===== src/rtl/control_seq.sv =====
// Fetch/execute sequencer with instruction register, memory wait handling,
// conditional jump resolution, halt detection and a retired-instruction count.
module control_seq #(
  parameter  int SRC_W  = 2,
  parameter  int DEST_W = 3,
  parameter  int CNT_W  = 16,
  localparam int IW     = 2 + SRC_W + DEST_W + 1,
  localparam int NSRC   = 1 << SRC_W,
  localparam int NDEST  = 1 << DEST_W
) (
  input  logic             clk,
  input  logic             reset_n,
  input  logic [IW-1:0]    bus_in,
  input  logic             mem_ready,
  input  logic             a_is_zero,
  input  logic             flag_carry,
  output logic             mem_req,
  output logic             mem_we,
  output logic             addr_from_pc,
  output logic             load_ir,
  output logic             pc_inc,
  output logic             load_pc,
  output logic [NDEST-1:0] load_dest,
  output logic [NSRC-1:0]  src_sel_n,
  output logic             do_subtract,
  output logic             halted,
  output logic [CNT_W-1:0] retired
);

  typedef enum logic [1:0] {
    FETCH,
    EXEC,
    HALT
  } state_t;

  state_t state, nextState;

  logic [IW-1:0]    ir;
  logic [CNT_W-1:0] count;
  logic             retire;

  logic              b7, b6, idx;
  logic [SRC_W-1:0]  src;
  logic [DEST_W-1:0] dest;
  logic              imm, destPc, destStore, destHalt;
  logic              memCycle, done, jump;

  assign b7  = ir[IW-1];
  assign b6  = ir[IW-2];
  assign src = ir[IW-3 -: SRC_W];
  assign dest = ir[DEST_W:1];
  assign idx = ir[0];
  assign imm = ~idx;

  assign destPc    = dest == DEST_W'(1);
  assign destStore = dest == DEST_W'(5);
  assign destHalt  = dest == {DEST_W{1'b1}};
  assign memCycle  = (src == '0) | destStore;

  assign jump = destPc & ((b6 & a_is_zero) | (b7 & flag_carry) | (b6 & b7));

  always_ff @(posedge clk) begin
    if (!reset_n) begin
      state <= FETCH;
      ir    <= '0;
      count <= '0;
    end else begin
      state <= nextState;
      if (load_ir) ir <= bus_in;
      if (retire) count <= count + CNT_W'(1);
    end
  end

  always_comb begin
    nextState    = state;
    mem_req      = 1'b0;
    mem_we       = 1'b0;
    addr_from_pc = 1'b0;
    load_ir      = 1'b0;
    pc_inc       = 1'b0;
    load_pc      = 1'b0;
    load_dest    = '0;
    src_sel_n    = '1;
    do_subtract  = 1'b0;
    halted       = 1'b0;
    retire       = 1'b0;
    done         = 1'b0;
    if (reset_n) begin
      unique case (state)
        FETCH: begin
          mem_req      = 1'b1;
          addr_from_pc = 1'b1;
          if (mem_ready) begin
            load_ir   = 1'b1;
            pc_inc    = 1'b1;
            nextState = EXEC;
          end
        end
        EXEC: begin
          src_sel_n   = ~(NSRC'(1) << src);
          do_subtract = b6;
          if (destHalt) begin
            nextState = HALT;
          end else begin
            if (memCycle) begin
              mem_req      = 1'b1;
              addr_from_pc = imm;
              mem_we       = destStore;
              done         = mem_ready;
            end else begin
              done = 1'b1;
            end
            // Strobes fire only on the cycle the instruction completes
            if (done) begin
              load_pc = jump;
              if (!destPc && !destStore) load_dest[dest] = 1'b1;
              pc_inc    = memCycle & imm & ~jump;
              retire    = 1'b1;
              nextState = FETCH;
            end
          end
        end
        HALT: begin
          halted = 1'b1;
        end
        default: nextState = FETCH;
      endcase
    end
  end

  assign retired = reset_n ? count : '0;

endmodule


===== config.mk =====
export PLATFORM = ihp-sg13g2
export DESIGN_NAME = control_seq
export DESIGN_NICKNAME = d
export VERILOG_FILES = /design/src/rtl/control_seq.sv
export SDC_FILE = /design/constraint.sdc
export NUM_CORES = 1
export LEC_CHECK = 0
export BUFFER_PORTS_ARGS = -buffer_cell sg13g2_buf_2
export CAP_MARGIN = 15
export CELL_PAD_IN_SITES_DETAIL_PLACEMENT = 2
export CELL_PAD_IN_SITES_GLOBAL_PLACEMENT = 2
export CORE_ASPECT_RATIO = 0.8
export CORE_MARGIN = 20
export CORE_UTILIZATION = 35
export CTS_CLUSTER_DIAMETER = 50
export DETAILED_ROUTE_END_ITERATION = 8
export PLACE_DENSITY = 0.93
export SLEW_MARGIN = 20
export SYNTH_ARGS = -nofsm -noshare
export SYNTH_HDL_FRONTEND = slang
export SYNTH_SLANG_ARGS = --single-unit

===== constraint.sdc =====
create_clock -name clk -period 4 [get_ports clk]
set_clock_uncertainty 0.1 [all_clocks]
set_input_delay 1 -clock clk [delete_from_list [all_inputs] [get_ports clk]]
set_output_delay 1 -clock clk [all_outputs]
set_load 0.01 [all_outputs]

# ---- Word-level counts from Yosys, hierarchy flattened
# Index checks and enable logic that the tools add are counted.
dict set report totals {
  ff_bits 26
}
dict set report op_classes {
  n_bitwise 13
  add_sub_neg 1
  eq_ne 7
  reduce_logical 7
  shift 1
  n_lt_le_gt_ge 2
  n_mux 49
}
# cell count
set op_table {}
lappend op_table {{2-to-1 mux 8 bit} 5}
lappend op_table {{2-to-1 mux 1 bit} 33}
lappend op_table {{adder 16 x 1 -> 16 bit (second input constant)} 1}
lappend op_table {{2-to-1 mux 16 bit} 1}
lappend op_table {{2-to-1 mux 4 bit} 2}
lappend op_table {{AND 1 bit} 6}
lappend op_table {{equality test 3 bit (second input constant)} 2}
lappend op_table {{2-to-1 mux 2 bit} 3}
lappend op_table {{one-hot mux 1 bit (2 select lines)} 3}
lappend op_table {{one-hot mux 2 bit (3 select lines)} 1}
lappend op_table {{logical NOT 2 bit} 2}
lappend op_table {{< comparator 3 x 4 -> 1 bit (second input constant)} 1}
lappend op_table {{inverter 4 bit} 1}
lappend op_table {{<< shifter 1 x 2 -> 4 bit (first input constant)} 1}
lappend op_table {{demux 1 bit (select 3 bit)} 1}
lappend op_table {{equality test 3 x 1 -> 1 bit (second input constant)} 1}
lappend op_table {{>= comparator 3 x 1 -> 1 bit (second input constant)} 1}
lappend op_table {{inequality test 3 bit (second input constant)} 1}
lappend op_table {{inverter 1 bit} 3}
lappend op_table {{bitwise OR 1 bit} 3}
lappend op_table {{AND reduction 3 bit} 1}
lappend op_table {{equality test 2 x 1 -> 1 bit (second input constant)} 1}
lappend op_table {{equality test 2 bit (second input constant)} 1}
lappend op_table {{logical AND 1 bit} 2}
lappend op_table {{other kinds (2)} 3}

# ---- Logic depth before layout (Yosys ltp)
# Gate-level depths: netlist (run 1).
dict set report logic_depth {
  ltp_word 10
  mapped_depth 8
  depth_no_buf 5
}

# ---- Least setup slack after synthesis (run 1)
# Ideal clock, no wire load.
dict set report synth_path {
  kind {input -> output}
  from {input port reset_n}
  to {output port load_dest[2]}
  n_path_buf 3
  t_required_ns 2.900
  arrival_time_ns 1.749
  cell_stages 8
  slack_ns 1.151
  cell_sequence {buf_8 > nand3b_1 > a221oi_1 > buf_2 > buf_8 > inv_1 > nor2_1 > and3_1}
}
dict set report synth_between {
  elab_chain_cells 1
}
# item line
set synth_rtl {}
lappend synth_rtl {{start: declaration} 12} ;# input logic reset_n,
lappend synth_rtl {{2-to-1 mux 8 bit} 88} ;# if (reset_n) begin
lappend synth_rtl {{end: declaration} 23} ;# output logic [NDEST-1:0] load_dest,
# Every way passes these cells.

# ---- Worst setup path in the final report (run 1)
dict set report layout_path {
  from {input port reset_n}
  to {output port load_dest[6]}
}
# Same word-level chain as after synthesis.

==> flow_summary.ini, run 1 <==
[synthesis]
syn_area_um2 = 2820
synth_compound_area_share_pct = 6.51
ys_warn_count = 1
synth_xor_area_share_pct = 5.67
ys_ff_latch = 26
seq_area_frac_synth_pct = 45.2
syn_inst = 188
yosys.area_share.simple_pct = 32.8
synthMuxAreaShare_pct = 1.29
synth.avg_cell_area_um2 = 15.0
synth_comb_area_leader = simple AND/OR/NAND/NOR gates
ys_types = 30

[floorplan]
die_area_um2 = 16900
row_count = 20
nWellTaps = 0
die_w_um = 140
fp.dieH_um = 120
start_util_pct = 37.3
core_area_um2 = 7550
io_pins = 49

[routing]
postRouteAntennaNets = 0
drt_iter0_drc = 67
drt-total-wl_um = 6540
drc_errors = 0
vias = 1400
firstDrtPassIters = 4
vias_per_cell = 5.28
routedWlPerCell_um = 24.7

[setup_path]
arrival_ps = 2030
cp_slowest_cell = a221oi_1
reg2reg_depth = 7
path_delay_family = simple AND/OR/NAND/NOR gates
worstPathCellList = buf_2, nand3b_1, a221oi_1, inv_1, nor2_1, and3_1, buf_2
cp_data_required_time_ps = 2900
setup.worst_path.class = input pin to output port
path_depth = 7
crit_start = reset_n
critPathMaxFanout = 8
crit_top_cell = buf_2
reg2reg_from = ir[4]
crit_path_end_kind = output port
max_stage_delay_ps = 340
worst-path-buf-inv = 3
startpoint_type = input pin

[clocking]
holdBufCountCts = 0
clkTransAtPathRegs_ps = 50
cts_tree = done
cts_root_buf = buf_4
cts_setup_buffers = 0
htree_levels = 2
cts.sinks = 26
cts_buffer_depth = 2
clk_latency_ps = 200
cts_buffers = 5
ctsResizeCount = 0

[outcome]
status = complete, no violations

[sta]
tightest_slew_ps = 480
drv_fanout = 0
relSlewSlack_pct = 80.8
setup_viol = 0
min_period_ps = 3130
rsz0062_at_grt = no
drv_slew = 0
setup_tns_ps = 0
hold_violations = 0
timing.fmax_mhz = 320
fin_crit_sh_pct = 78.1

[global_routing]
grt_max_degree = 9
grt_pass1_wl_um = 10100
grt_usage_pct = 5.43
grt_pass1_vias = 1518
grt_overflow = 0
antenna_found_initial = 0

[pwr]
p_per_area_nw_per_um2 = 148
p_leak_nw = 263
vdd_drop_max_mv = 1.35

[min_path]
hp-class = register to register
hp-start = ir[7]
hold_depth = 2

[final_layout]
nets = 278
diodes = 0
final.fill_count = 530
area_delta_synth_final_pct = 22.4
drive_gt1_share_pct = 18.9
final_util_pct = 45.6

[placed_design]
io_buffers = 45
gp_congestion = 0.489
place_hpwl_um = 5290

[job]
cap_violations = 0
-- worst register-to-register path, delay by kind of cell, from the launching register on --
| family | cells | stage delay (ps) |
|---|---|---|
| DFF | 1 | 240 |
| AOI/OAI and AO/OA | 2 | 500 |
| and+or+nand+nor | 3 | 470 |
| buffers and inverters | 2 | 350 |
-- sequential cells by signal (all words and copies together) (netlist names) --
signal,count
count,16
ir,8
state,2
-- cell families after synthesis --
group           count (synthesis)
compound gates                 19
xor+xnor                       11
buf+inv                        29
flops                          26
mux                             2
other cells                     2
simple gates                   99
-- layout make-up --
type                       count  area, um^2  area share (%)
clock buffer                   5        72.6            2.11
inverter                      16        87.1            2.53
multi-input combinational    131        1300            37.8
timing repair buffer          56         488            14.2
tie                           29         210            6.11
clock inverter                 2        10.9           0.316
sequential                    26        1270            37.0
-- synth_stat cells --
library cell,n,area (um^2)
a21o_1,1,12.7
a21oi_1,3,27.2
a221oi_1,1,14.5
a22oi_1,1,10.8
and2_1,28,254
and3_1,5,63.5
and4_1,3,43.5
buf_1,8,58.1
buf_2,2,18.1
buf_4,1,14.5
buf_8,2,47.2
dfrbpq_1,26,1270
inv_1,16,87.1
mux2_1,2,36.3
nand2_1,10,72.6
nand2b_1,1,9.07
nand3_1,16,145
nand3b_1,4,50.8
nand4_1,6,65.3
nor2_1,14,102
nor2b_1,2,18.1
nor3_1,3,27.2
nor4_1,1,10.9
o21ai_1,13,118
or2_1,4,36.3
or3_1,2,25.4
tiehi,1,7.26
tielo,1,7.26
xnor2_1,8,116
xor2_1,3,43.5
-- layer usage --
| layer | GRT usage, % | wire (um) |
|---|---|---|
| Metal4 | 0 | 6 |
| Metal5 | 0 | 0 |
| Metal3 | 7.87 | 2710 |
| Metal2 | 14.8 | 3820 |
-- cell usage in the layout (no fill, tap or decap), types with 2 or more instances in the layout --
| master | count |
|---|---|
| tiehi | 26 |
| buf_1 | 11 |
| nand3_1 | 16 |
| or3_1 | 2 |
| nand2_1 | 10 |
| nor2b_1 | 2 |
| buf_4 | 5 |
| and3_1 | 5 |
| nor3_1 | 3 |
| buf_2 | 45 |
| nor2_1 | 14 |
| or2_1 | 4 |
| xnor2_1 | 8 |
| tielo | 3 |
| and2_1 | 28 |
| inv_1 | 18 |
| xor2_1 | 3 |
| a21oi_1 | 3 |
| o21ai_1 | 13 |
| nand3b_1 | 4 |
| dfrbpq_1 | 26 |
| and4_1 | 3 |
| nand4_1 | 6 |
| mux2_1 | 2 |
-- where the power goes --
| part | switching (mW) | internal [mW] |
|---|---|---|
| registers | 0.00572 | 0.359 |
| logic | 0.0234 | 0.0142 |
| clock network | 0.0595 | 0.0478 |
-- worst paths after layout --
kind | end | slack (ps)
worst max-delay path | load_dest[6] | 870
worst max register to register | count[10] | 2200
worst min-delay path | ir[7] | 210
worst min register to register | ir[7] | 210
-- per-stage QoR --
| step | std cells | setup slack (ps) | hold WS [ps] | area [um^2] | power [mW] |
|---|---|---|---|---|---|
| after detailed placement | 258 | 845 | 198 | 3360 | 0.407 |
| after global placement | 258 | 883 | 187 | 3360 | 0.405 |
| after floorplan | 215 | 1150 | 167 | 3010 | 0.393 |
| final | 265 | 875 | 211 | 3450 | 0.510 |
| after global routing | 265 | 740 | 243 | 3450 | 0.530 |
| after CTS | 265 | 860 | 213 | 3450 | 0.514 |
Note: power is estimated with default switching activity, not from simulation.
==> run 2: changes to the inputs <==
Settings changed: CORE_UTILIZATION 35 to 30, PLACE_DENSITY 0.93 to 0.85.
Clock period 4 ns to 2.7 ns, I/O delays scaled along.
==> flow_summary.ini, run 2 (synthesis gave the netlist of run 1 again) <==
[final_layout]
area_delta_synth_final_pct = 22.4
top_register = count
largest_registers = count (16), ir (8), state (2)
finalInstanceArea_um2 = 3450
nets = 278
mostFrequentLayoutCell = buf_2
final_cell_mix = buf_2 (45), and2_1 (28), dfrbpq_1 (26), tiehi (26), inv_1 (18)
diodes = 0
drive_gt1_share_pct = 18.9
largest_register_ffs = 16

[placed_design]
gp_congestion = 0.494
place_hpwl_um = 5230
dpl_cell_area_um2 = 3360
io_buffers = 45

[pwr]
p_per_area_nw_per_um2 = 219
p_leak_nw = 349
power_frac_seq_pct = 71.7
p_sw_mw = 0.129
power_frac_comb_pct = 7.2
vdd_drop_max_mv = 2.76
p_int_mw = 0.623
pwr-share-clk_pct = 21.1
switching_share_pct = 17.2

[setup_path]
setup.worst_path.class = input pin to output port
arrival_ps = 1520
crit_path_end_kind = output port
critPathMaxFanout = 8
startpoint_type = input pin
cp_data_required_time_ps = 1920
reg2reg_depth = 8

[sta]
setup_viol = 0
relSlewSlack_pct = 89.6
min_period_ps = 2300
hold_violations = 0
drv_slew = 0
fin_crit_sh_pct = 85.2
rsz0062_at_grt = no
tightest_slew_ps = 260
timing.fmax_mhz = 435
setup_tns_ps = 0
drv_fanout = 0

[clocking]
cts_buffer_depth = 2
clk_latency_ps = 200
cts_root_buf = buf_4
ctsResizeCount = 0
cts_tree = done
cts_buffers = 5
htree_levels = 2
holdBufCountCts = 0
cts.sinks = 26
cts_setup_buffers = 0
clkTransAtPathRegs_ps = 50

[min_path]
hold_depth = 2
hp-class = register to register

[floorplan]
fp.dieH_um = 127
start_util_pct = 31.4
nWellTaps = 0
core_area_um2 = 8980
die_w_um = 148
die_area_um2 = 18800
row_count = 22
io_pins = 49

[global_routing]
grt_max_degree = 9
antenna_found_initial = 0
grt_pass1_wl_um = 10100
grt_pass1_vias = 1560
grt_overflow = 0
grt_usage_pct = 4.85

[routing]
drt_iter0_drc = 37
postRouteAntennaNets = 0
vias_per_cell = 5.16
firstDrtPassIters = 4
routedWlPerCell_um = 24.2
drt-total-wl_um = 6400
drc_errors = 0
vias = 1368

[job]
cap_violations = 0

[outcome]
status = complete, no violations
-- run 2: cell counts in the layout (fill, tap and decap cells not counted) --
No cell type changed its count.
-- run 2: routing by layer --
metal / wire [um] / part of all wire (%) / vias up / GRT usage, %
Metal3: 2570 / 40 / 3 / 7.27
Metal5: 0 / 0 / - / 0
Metal1: - / - / 766 / -
Metal2: 3830 / 60 / 599 / 12.8
Metal4: 4 / 0.063 / 0 / 0
-- run 2: path summary, 6_finish.rpt --
path	from	to	slack, ps
worst max-delay path	reset_n	load_dest[2]	400
worst min-delay path	ir[7]	ir[7]	200
worst max register to register	state[0]	count[8]	990
worst min register to register	ir[7]	ir[7]	200
-- run 2: power by group through the flow --
stage               Sequential, mW  Clock [mW]  Combinational [mW]
finish                       0.540       0.159              0.0542
global route                 0.541       0.183              0.0619
CTS                          0.540       0.166              0.0542
detailed placement           0.548           0              0.0540
global placement             0.547           0              0.0526
floorplan                    0.544           0              0.0382
-- run 2: area by class of cell --
| class | count | area [um^2] |
|---|---|---|
| sequential | 26 | 1270 |
| tie | 29 | 210 |
| timing repair buffer | 56 | 488 |
| clock inverter | 2 | 10.9 |
| clock buffer | 5 | 72.6 |
| inverter | 16 | 87.1 |
| multi-input combinational | 131 | 1300 |
| fill | 653 | 5540 |
-- run 2: metrics by stage --
stage,instances,setup slack (ps),utilization [%],hold WS (ps),total power [mW]
2_1_floorplan,215,501,-,167,0.582
3_3_place_gp,258,469,37.4,180,0.600
3_5_place_dp,258,413,37.4,192,0.602
4_1_cts,265,408,38.4,207,0.761
5_1_grt,265,336,38.4,243,0.786
6_report,265,401,38.4,201,0.753
-- run 2: worst max-delay path, stage by stage --
cell	delay, ps
buf_2	100
nand3b_1	130
a221oi_1	140
inv_1	110
nor2_1	130
and3_1	150
buf_2	90
